<file path="config.mk">
export PLATFORM = ihp-sg13g2
export DESIGN_NAME = bus_handshake_arbiter
export DESIGN_NICKNAME = d
export VERILOG_FILES = /design/src/rtl/bus_handshake_pkg.sv /design/src/rtl/bus_handshake_arbiter_rr_arbiter.sv /design/src/rtl/bus_handshake_arbiter.sv
export SDC_FILE = /design/constraint.sdc
export NUM_CORES = 1
export LEC_CHECK = 0
export BUFFER_PORTS_ARGS = -buffer_cell sg13g2_buf_2
export CORE_UTILIZATION = 50
export CTS_BUF_LIST = sg13g2_buf_2 sg13g2_buf_4 sg13g2_buf_8
export DETAILED_ROUTE_END_ITERATION = 16
export GPL_TIMING_DRIVEN = 0
export PLACE_DENSITY = 0.86
export SLEW_MARGIN = 0
export SYNTH_ARGS = -nofsm -noshare
export SYNTH_HDL_FRONTEND = slang
export SYNTH_SLANG_ARGS = --single-unit
</file>
<file path="constraint.sdc">
create_clock -name clk -period 3.49 [get_ports clk]
set_clock_uncertainty 0.2 [all_clocks]
set_input_delay 0.1745 -clock clk [delete_from_list [all_inputs] [get_ports clk]]
set_output_delay 0.1745 -clock clk [all_outputs]
set_load 0.005 [all_outputs]
</file>
<file path="src/rtl/bus_handshake_pkg.sv">
// Shared types and the round-robin pick helper for the bus handshake arbiter.
// The helper works on a 16-wide request vector so one function serves every legal N.
package bus_handshake_pkg;

    localparam int N_DEF     = 4;
    localparam int WIDTH_DEF = 32;
    localparam int RR_MAX    = 16;

    typedef enum logic {
        IDLE   = 1'b0,
        LOCKED = 1'b1
    } state_t;

    typedef struct packed {
        logic       found;
        logic [3:0] idx;
    } rr_pick_t;

    // First set bit at or above ptr, wrapping modulo n; bits at n and above are ignored.
    function automatic rr_pick_t rr_pick(input logic [RR_MAX-1:0] req,
                                         input logic [3:0]        ptr,
                                         input int                n);
        rr_pick_t r;
        int       j;
        r = '0;
        for (int k = 0; k < RR_MAX; k++) begin
            j = (int'(ptr) + k) % n;
            if (k < n && !r.found && req[j]) begin
                r.found = 1'b1;
                r.idx   = 4'(j);
            end
        end
        return r;
    endfunction

endpackage

</file>
<file path="src/rtl/bus_handshake_arbiter_rr_arbiter.sv">
// Combinational round-robin selector: first requester at or above the pointer,
// wrapping modulo N.
module rr_arbiter
    import bus_handshake_pkg::*;
#(
    parameter int N   = N_DEF,
    parameter int IDW = $clog2(N)
) (
    input  logic [IDW-1:0] i_ptr,
    input  logic [N-1:0]   i_req,
    output logic [IDW-1:0] o_idx,
    output logic           o_found
);

    logic [RR_MAX-1:0] w_req;
    logic [3:0]        w_ptr;
    rr_pick_t          w_pick;

    always_comb begin
        w_req          = '0;
        w_req[N-1:0]   = i_req;
        w_ptr          = '0;
        w_ptr[IDW-1:0] = i_ptr;
        w_pick         = rr_pick(w_req, w_ptr, N);
    end

    assign o_idx   = w_pick.idx[IDW-1:0];
    assign o_found = w_pick.found;

endmodule

</file>
<file path="src/rtl/bus_handshake_arbiter.sv">
// N-to-1 round-robin arbiter onto one valid/ready channel with a registered
// output stage and packet lock from first beat to the beat carrying last.
module bus_handshake_arbiter
    import bus_handshake_pkg::*;
#(
    parameter  int N     = N_DEF,
    parameter  int WIDTH = WIDTH_DEF,
    localparam int IDW   = $clog2(N)
) (
    input  logic               clk,
    input  logic               rst,
    input  logic [N-1:0]       valid_dnt,
    input  logic [N*WIDTH-1:0] data_dnt,
    input  logic [N-1:0]       last_dnt,
    output logic [N-1:0]       ready_dnt,
    output logic               valid_src,
    output logic [WIDTH-1:0]   data_src,
    output logic               last_src,
    output logic [IDW-1:0]     id_src,
    input  logic               ready_src
);

    state_t           r_state;
    state_t           w_state_nxt;
    logic [IDW-1:0]   r_ptr;
    logic [IDW-1:0]   r_lock_id;
    logic             r_valid;
    logic [WIDTH-1:0] r_data;
    logic             r_last;
    logic [IDW-1:0]   r_id;

    logic [IDW-1:0]   w_arb_idx;
    logic             w_arb_found;
    logic [IDW-1:0]   w_gnt;
    logic             w_gnt_vld;
    logic [IDW-1:0]   w_gnt_inc;
    logic             w_load;
    logic             w_acc;
    logic             w_acc_last;
    logic [WIDTH-1:0] w_data_sel;

    rr_arbiter #(
        .N   (N),
        .IDW (IDW)
    ) u_rr_arbiter (
        .i_ptr   (r_ptr),
        .i_req   (valid_dnt),
        .o_idx   (w_arb_idx),
        .o_found (w_arb_found)
    );

    // Output register can take a beat when empty or draining this cycle.
    assign w_load = ready_src | ~r_valid;

    always_comb begin
        w_gnt     = w_arb_idx;
        w_gnt_vld = w_arb_found;
        if (r_state == LOCKED) begin
            w_gnt     = r_lock_id;
            w_gnt_vld = 1'b1;
        end
    end

    // In IDLE a found grant already implies the requester is valid.
    always_comb begin
        ready_dnt = '0;
        if (!rst && w_load && w_gnt_vld) begin
            ready_dnt[w_gnt] = 1'b1;
        end
    end

    assign w_acc      = valid_dnt[w_gnt] & ready_dnt[w_gnt];
    assign w_acc_last = last_dnt[w_gnt];
    assign w_data_sel = data_dnt[w_gnt*WIDTH +: WIDTH];
    assign w_gnt_inc  = (w_gnt == IDW'(N-1)) ? '0 : w_gnt + 1'b1;

    always_comb begin
        w_state_nxt = r_state;
        case (r_state)
            IDLE:    if (w_acc && !w_acc_last) w_state_nxt = LOCKED;
            LOCKED:  if (w_acc &&  w_acc_last) w_state_nxt = IDLE;
            default: w_state_nxt = IDLE;
        endcase
    end

    always_ff @(posedge clk or posedge rst) begin
        if (rst) begin
            r_state <= IDLE;
        end else begin
            r_state <= w_state_nxt;
        end
    end

    // While locked w_gnt equals r_lock_id, so the pointer lands on lock_id+1.
    always_ff @(posedge clk or posedge rst) begin
        if (rst) begin
            r_ptr     <= '0;
            r_lock_id <= '0;
        end else if (w_acc) begin
            if (w_acc_last) begin
                r_ptr <= w_gnt_inc;
            end else begin
                r_lock_id <= w_gnt;
            end
        end
    end

    always_ff @(posedge clk or posedge rst) begin
        if (rst) begin
            r_valid <= 1'b0;
            r_data  <= '0;
            r_last  <= 1'b0;
            r_id    <= '0;
        end else if (w_acc) begin
            r_valid <= 1'b1;
            r_data  <= w_data_sel;
            r_last  <= w_acc_last;
            r_id    <= w_gnt;
        end else if (w_load) begin
            r_valid <= 1'b0;
        end
    end

    assign valid_src = r_valid;
    assign data_src  = r_data;
    assign last_src  = r_last;
    assign id_src    = r_id;

endmodule

</file>
==> flow_summary_export.csv, run 1 <==
group,metric,value,unit
timing,slew_headroom,84.9,%
clock_tree,clockBufferDepth,2,
global_routing,globalRouteOverflowTotal,0,
timing,max_freq,399,MHz
place,port_buffers,178,
place,gpl.final_weighted_congestion,0.600,
timing,final_max_slew_viol_count,0,
timing,setup-tns-final,0,ps
setup_path,worst_ep_required_time,3120,ps
global_routing,track_usage,9.83,%
synth,synth_cell_type_count,26,
finish,seqCellArea,2010,um^2
die,ioPinCount,179,
setup_path,path_class,"reg2out",
clock_tree,tritoncts,"built",
detailed_routing,drt_iter0_markers,128,
detailed_routing,total_length_of_routed_wires,12900,um
setup_path,critical_path_cell_by_cell,"buf_8 > buf_1 > nand3_1 > o21ai_1 > a21o_1 > buf_4 > buf_1 > buf_2 > buf_1 > or2_1 > nor2_1 > buf_2",
clock_tree,ctsHoldBuffers,1,
synth,synthFlopType,"dfrbpq_1",
place,dpl.hpwl,11300,um
synth,synthesis.nets,329,
synth,synth.yosys.warnings,1,
setup_path,critical_path.max_fanout,8,
finish,antenna_cells,0,
power,powerDensity,406,nW/um^2
die,placeableCoreArea,9160,um^2
finish,area_delta_synth_final,41.1,%
global_routing,grt_first_pass_wirelength,18700,um
clock_tree,postCtsSetupBuffers,0,
finish,final.fill_count,397,
synth,postSynthRegisterBits,41,
clock_tree,number_of_cts_inserted_buffers,9,
timing,setup_violations,0,
synth,synth.cell_area,4750,um^2
setup_path,setup.worst_path.end_class,"output port",
die,taps,0,
timing,finalCriticalPeriod,2510,ps
die,total_die_area,17500,um^2
setup_path,worst_path_max_delay_cell,"buf_1",
finish,layout-drive-gt1-share,49.8,%
global_routing,vias_in_the_first_global_route,2562,
clock_tree,cts_repair_resize_count,0,
detailed_routing,routed-wl-metal3,5540,um
timing,grt_setup_unrepaired,"no",
synth,netlist_instances,190,
power,report.power.total,0.00272,W
clock_tree,worst_skew_pair.late_latency,220,ps
detailed_routing,avgViaCountPerCell,5.66,
die,std_cell_rows,25,
setup_path,worstSetupStartpointType,"flip-flop",
power,power.leakage,209,nW
die,effective_utilization_at_floorplan,51.8,%
finish,multi_input_area,2480,um^2
setup_path,cp_arrival,2130,ps
detailed_routing,routedWlPerCell,31.7,um
setup_path,crit_top_cell,"buf_1",
timing,layout_worst_path_cycle_share,71.8,%
timing,worst-slew-pin-transition,379,ps
global_routing,grt_start_max_net_pins,9,
synth,synth-seq-area-share,42.3,%
synth,postSynthAreaPerCell,25.0,um^2
timing,finalHoldViolCount,0,
detailed_routing,route.vias.total,2298,
flow_run,max_cap_violations,0,
synth,yosys.area.top_type,"dfrbpq_1",
clock_tree,clk_transition_reported_paths,40,ps
synth,yosysTopAreaCellShare,42.3,%
detailed_routing,detailedRoute.firstPassIterationCount,4,
detailed_routing,post-route-drc-count,0,
hold_path,hold_path.class,"in2reg",
detailed_routing,metal4_wirelength,257,um
die,overall_die_width,132,um
synth,netlist_top_cells_area,"dfrbpq_1 42%, mux4_1 26%, mux2_1 15%",
global_routing,antenna_found_initial,0,
clock_tree,ctsHtreeMaxLevel,3,
clock_tree,cts.root.buffer_cell,"buf_4",
finish,fin_util,73.1,%
clock_tree,cts_num_sinks,41,
timing,fanout_violations,0,
setup_path,crit_path_max_incr_delay,330,ps
run_status,outcome,"complete, no violations",
detailed_routing,detail_route.wirelength.metal2,7070,um
detailed_routing,drt.antenna.violating_nets,0,
power,power.ir.vdd_worst,0.00414,V
finish,design.final.nets,540,
die,fp.dieH,132,um
==> routing by layer <==
layer	part of all wire, %	vias up	GRT usage [%]
Metal1	-	1230	-
Metal2	55	1022	25.5
Metal3	43	46	15.0
Metal4	2.0	0	0.135
Metal5	0	-	0
==> cell usage after synthesis (2+ instances only) <==
library cell,n
inv_1,10
mux2_1,38
a221oi_1,3
nor2b_1,2
nand3_1,2
mux4_1,33
and2_1,2
or2_1,2
buf_2,6
nand2_1,8
buf_4,2
nand2b_1,6
nor3_1,4
nor2_1,5
a22oi_1,3
a21oi_1,4
o21ai_1,5
dfrbpq_1,41
a21o_1,3
buf_8,5
==> stage by stage <==
step	hold slack, ps	instances	area, um^2	setup WS, ps
6_report	95.9	406	6700	985
3_5_place_dp	105	389	6510	999
5_1_grt	74.5	406	6700	777
3_3_place_gp	88.6	368	6360	1010
4_1_cts	88.4	406	6700	977
2_1_floorplan	81.5	190	4750	1480
==> worst max-delay path, delay by kind of cell (launching register included) <==
family	cells	cell delay, ps
buffers and inverters	7	1160
AO/OA/AOI/OAI	2	200
AND/OR/NAND/NOR	3	340
flip-flops	1	190
==> worst paths after layout <==
| path | slack (ps) | endpoint | start | cells past startpoint |
|---|---|---|---|---|
| setup reg to reg | 1000 | data_src[23] | r_ptr[1] | 14 |
| max in group asynchronous | 2630 | data_src[1] | rst | 4 |
| setup / recovery | 980 | ready_dnt[0] | r_ptr[1] | 12 |
| hold / removal | 100 | data_src[11] | data_dnt[43] | 3 |
| hold reg to reg | 120 | id_src[0] | id_src[0] | 2 |
| min in group asynchronous | 120 | data_src[27] | rst | 3 |
==> layout by cell type (no fill, tap or decap) <==
master	n
buf_4	11
nand2b_1	6
or2_2	1
a21oi_1	4
buf_8	5
xnor2_1	1
nor2_1	5
buf_1	21
nand2_1	8
nand3_1	2
o21ai_1	5
nor3_2	1
dfrbpq_1	41
a221oi_1	3
nor2b_1	2
and2_1	2
mux4_1	33
inv_1	17
or2_1	2
buf_2	184
dlygate4sd3_1	1
a22oi_1	3
and3_1	1
a21o_1	3
or3_1	1
nor3_1	4
and4_1	1
mux2_1	38
==> final cells by class <==
class | count | share of cell area [%]
Inverter | 10 | 0.813
Buffer | 13 | 3.01
Clock inverter | 7 | 0.569
Sequential cell | 41 | 30.0
Multi-Input combinational cell | 126 | 37.1
Timing Repair Buffer | 200 | 26.6
Clock buffer | 9 | 1.95
==> state kept, by name (all words and copies together) (netlist names) <==
name and count:
data_src 32, id_src 2, last_src 1, r_lock_id 2
r_ptr 2, r_state 1, valid_src 1
==> cells by family after synthesis <==
group | count (synthesis) | synth area share (%)
and+or+nand+nor | 36 | 6.84
AOI/OAI and AO/OA | 18 | 4.13
xor gates and xnor gates | 1 | 0.306
buffers and inverters | 23 | 5.39
muxes | 71 | 41.0
DFF | 41 | 42.3
==> power breakdown <==
group | total, W | internal (W) | switching, W
logic | 0.00146 | 0.000935 | 0.000527
registers | 0.00106 | 0.000972 | 0.0000841
clock network | 0.000205 | 0.000101 | 0.000104
No activity file was read; power rests on OpenSTA's default activity.
==> run 2: changes to the inputs <==
--- a/config.mk
+++ b/config.mk
@@ -6,11 +6,11 @@
 export NUM_CORES = 1
 export LEC_CHECK = 0
 export BUFFER_PORTS_ARGS = -buffer_cell sg13g2_buf_2
-export CORE_UTILIZATION = 50
+export CORE_UTILIZATION = 47
 export CTS_BUF_LIST = sg13g2_buf_2 sg13g2_buf_4 sg13g2_buf_8
 export DETAILED_ROUTE_END_ITERATION = 16
 export GPL_TIMING_DRIVEN = 0
-export PLACE_DENSITY = 0.86
+export PLACE_DENSITY = 0.81
 export SLEW_MARGIN = 0
 export SYNTH_ARGS = -nofsm -noshare
 export SYNTH_HDL_FRONTEND = slang
==> constraint.sdc (replaced) <==
create_clock -name clk -period 2.35 [get_ports clk]
set_clock_uncertainty 0.2 [all_clocks]
set_input_delay 0.1175 -clock clk [delete_from_list [all_inputs] [get_ports clk]]
set_output_delay 0.1175 -clock clk [all_outputs]
set_load 0.005 [all_outputs]
==> flow_summary_export.csv, run 2 (synthesis results as in run 1) <==
group,metric,value,unit
power,power.ir.vdd_worst,0.00459,V
clock_tree,clockBufferDepth,2,
finish,final.fill_count,455,
detailed_routing,drt.antenna.violating_nets,0,
die,total_die_area,18400,um^2
power,powerDensity,605,nW/um^2
timing,final_max_slew_viol_count,0,
place,gpl.final_weighted_congestion,0.589,
hold_path,hold_path.class,"in2reg",
die,ioPinCount,179,
finish,area_delta_synth_final,41.7,%
detailed_routing,avgViaCountPerCell,5.81,
timing,layout_worst_path_cycle_share,93.7,%
timing,max_freq,454,MHz
place,port_buffers,178,
setup_path,timing.rr.start,"r_ptr[1]",
finish,largest_register_ffs,32,
detailed_routing,detailedRoute.firstPassIterationCount,4,
setup_path,worstSetupStartpointType,"flip-flop",
setup_path,start_point_of_the_critical_path,"r_ptr[1]",
clock_tree,clk_transition_reported_paths,40,ps
clock_tree,postCtsSetupBuffers,0,
die,effective_utilization_at_floorplan,48.4,%
clock_tree,worst_skew_pair.late_latency,230,ps
setup_path,cp_arrival,1880,ps
timing,grt_setup_unrepaired,"no",
place,dpl.hpwl,11500,um
die,taps,0,
setup_path,setup.worst_path.end_class,"output port",
global_routing,vias_in_the_first_global_route,2542,
setup_path,worst_ep_required_time,2030,ps
flow_run,max_cap_violations,0,
global_routing,track_usage,9.64,%
detailed_routing,post-route-drc-count,0,
finish,multi_input_area,2480,um^2
clock_tree,cts_num_sinks,41,
run_status,outcome,"complete, no violations",
timing,slew_headroom,88.0,%
clock_tree,tritoncts,"built",
setup_path,path_class,"reg2out",
detailed_routing,routedWlPerCell,32.5,um
timing,fanout_violations,0,
finish,design.final.nets,541,
die,overall_die_width,135,um
die,placeableCoreArea,9810,um^2
clock_tree,cts.root.buffer_cell,"buf_4",
global_routing,antenna_found_initial,0,
detailed_routing,route.vias.total,2363,
timing,finalHoldViolCount,0,
finish,highest_count_cells_in_the_layout_ignoring_fill_and_taps,"194 x buf_2, 41 x dfrbpq_1, 38 x mux2_1",
place,placed_cells_incl_taps,390,
die,fp.dieH,135,um
finish,layout.cells.most_common,"buf_2",
global_routing,grt_start_max_net_pins,9,
clock_tree,ctsHtreeMaxLevel,3,
finish,layout-drive-gt1-share,52.1,%
timing,setup_violations,0,
global_routing,globalRouteOverflowTotal,0,
hold_path,hold_path.startpoint,"data_dnt[45]",
timing,worst-slew-pin-transition,302,ps
finish,antenna_cells,0,
detailed_routing,total_length_of_routed_wires,13200,um
power,power.leakage,249,nW
timing,setup-tns-final,0,ps
die,std_cell_rows,26,
clock_tree,number_of_cts_inserted_buffers,9,
timing,finalCriticalPeriod,2200,ps
finish,seqCellArea,2010,um^2
global_routing,grt_first_pass_wirelength,18900,um
setup_path,critical_path.max_fanout,8,
detailed_routing,drt_iter0_markers,179,
finish,final_cells,407,
==> run 2: cell types whose count changed in the layout (fill, tap and decap cells not counted) <==
cell   previous run  this run
buf_1            21        12
buf_2           184       194
==> run 2: critical path, stage by stage, from the launching register on <==
cell and delay (ps):
dfrbpq_1 190, buf_8 70, buf_1 140, nand2b_1 110, a22oi_1 120, a221oi_1 210
nor2_1 70, buf_2 110, buf_2 140, buf_2 110, buf_2 140, nor3_1 120
buf_2 110
==> run 2: layout make-up <==
class                      count  area share (%)
multi-input combinational    126            36.9
clock buffer                   9            1.94
clock inverter                 7           0.567
inverter                      10           0.809
sequential                    41            29.9
buffer                        13            3.00
timing repair buffer         201            26.9
==> run 2: report_power, final <==
| part | switching [W] | internal (W) |
|---|---|---|
| Sequential | 0.000116 | 0.00144 |
| Clock | 0.000164 | 0.000150 |
| Combinational | 0.000800 | 0.00140 |
| Total | 0.00108 | 0.00299 |
==> run 2: through the flow <==
stage / hold slack, ps / total power [W] / setup WS, ps / cell area (um^2) / util [%]
2_1_floorplan: 53.0 / 0.00310 / 395 / 4750 / -
3_3_place_gp: 86.0 / 0.00365 / -112 / 6360 / 64.8
3_5_place_dp: 91.2 / 0.00377 / -200 / 6520 / 66.5
4_1_cts: 19.4 / 0.00409 / 3.54 / 6710 / 68.4
5_1_grt: 7.48 / 0.00430 / 6.48 / 6720 / 68.5
6_report: 27.0 / 0.00407 / 148 / 6720 / 68.5
==> run 2: path summary, 6_finish.rpt <==
path                       slack (ps)           end  depth (start not counted)
min in group asynchronous          50  data_src[27]                          3
min reg2reg                       110     id_src[0]                          2
min                                30  data_src[13]                          3
max in group asynchronous        1340      r_ptr[0]                          5
max reg2reg                       170  data_src[24]                         14
max                               150  ready_dnt[1]                         12
==> run 2: what timing repair did <==
item                       4_1_cts  5_1_grt
resized for setup                2        8
hold endpoints to repair         1        0
pin swaps                        0        0
hold buffers                     1        0
setup endpoints to repair       32       29
==> run 2: metal layers <==
metal | vias up | GRT usage (%) | wire length, um
Metal1 | 1230 | - | -
Metal3 | 81 | 13.7 | 5230
Metal5 | - | 0 | 0
Metal4 | 0 | 0 | 354
Metal2 | 1052 | 26.3 | 7650
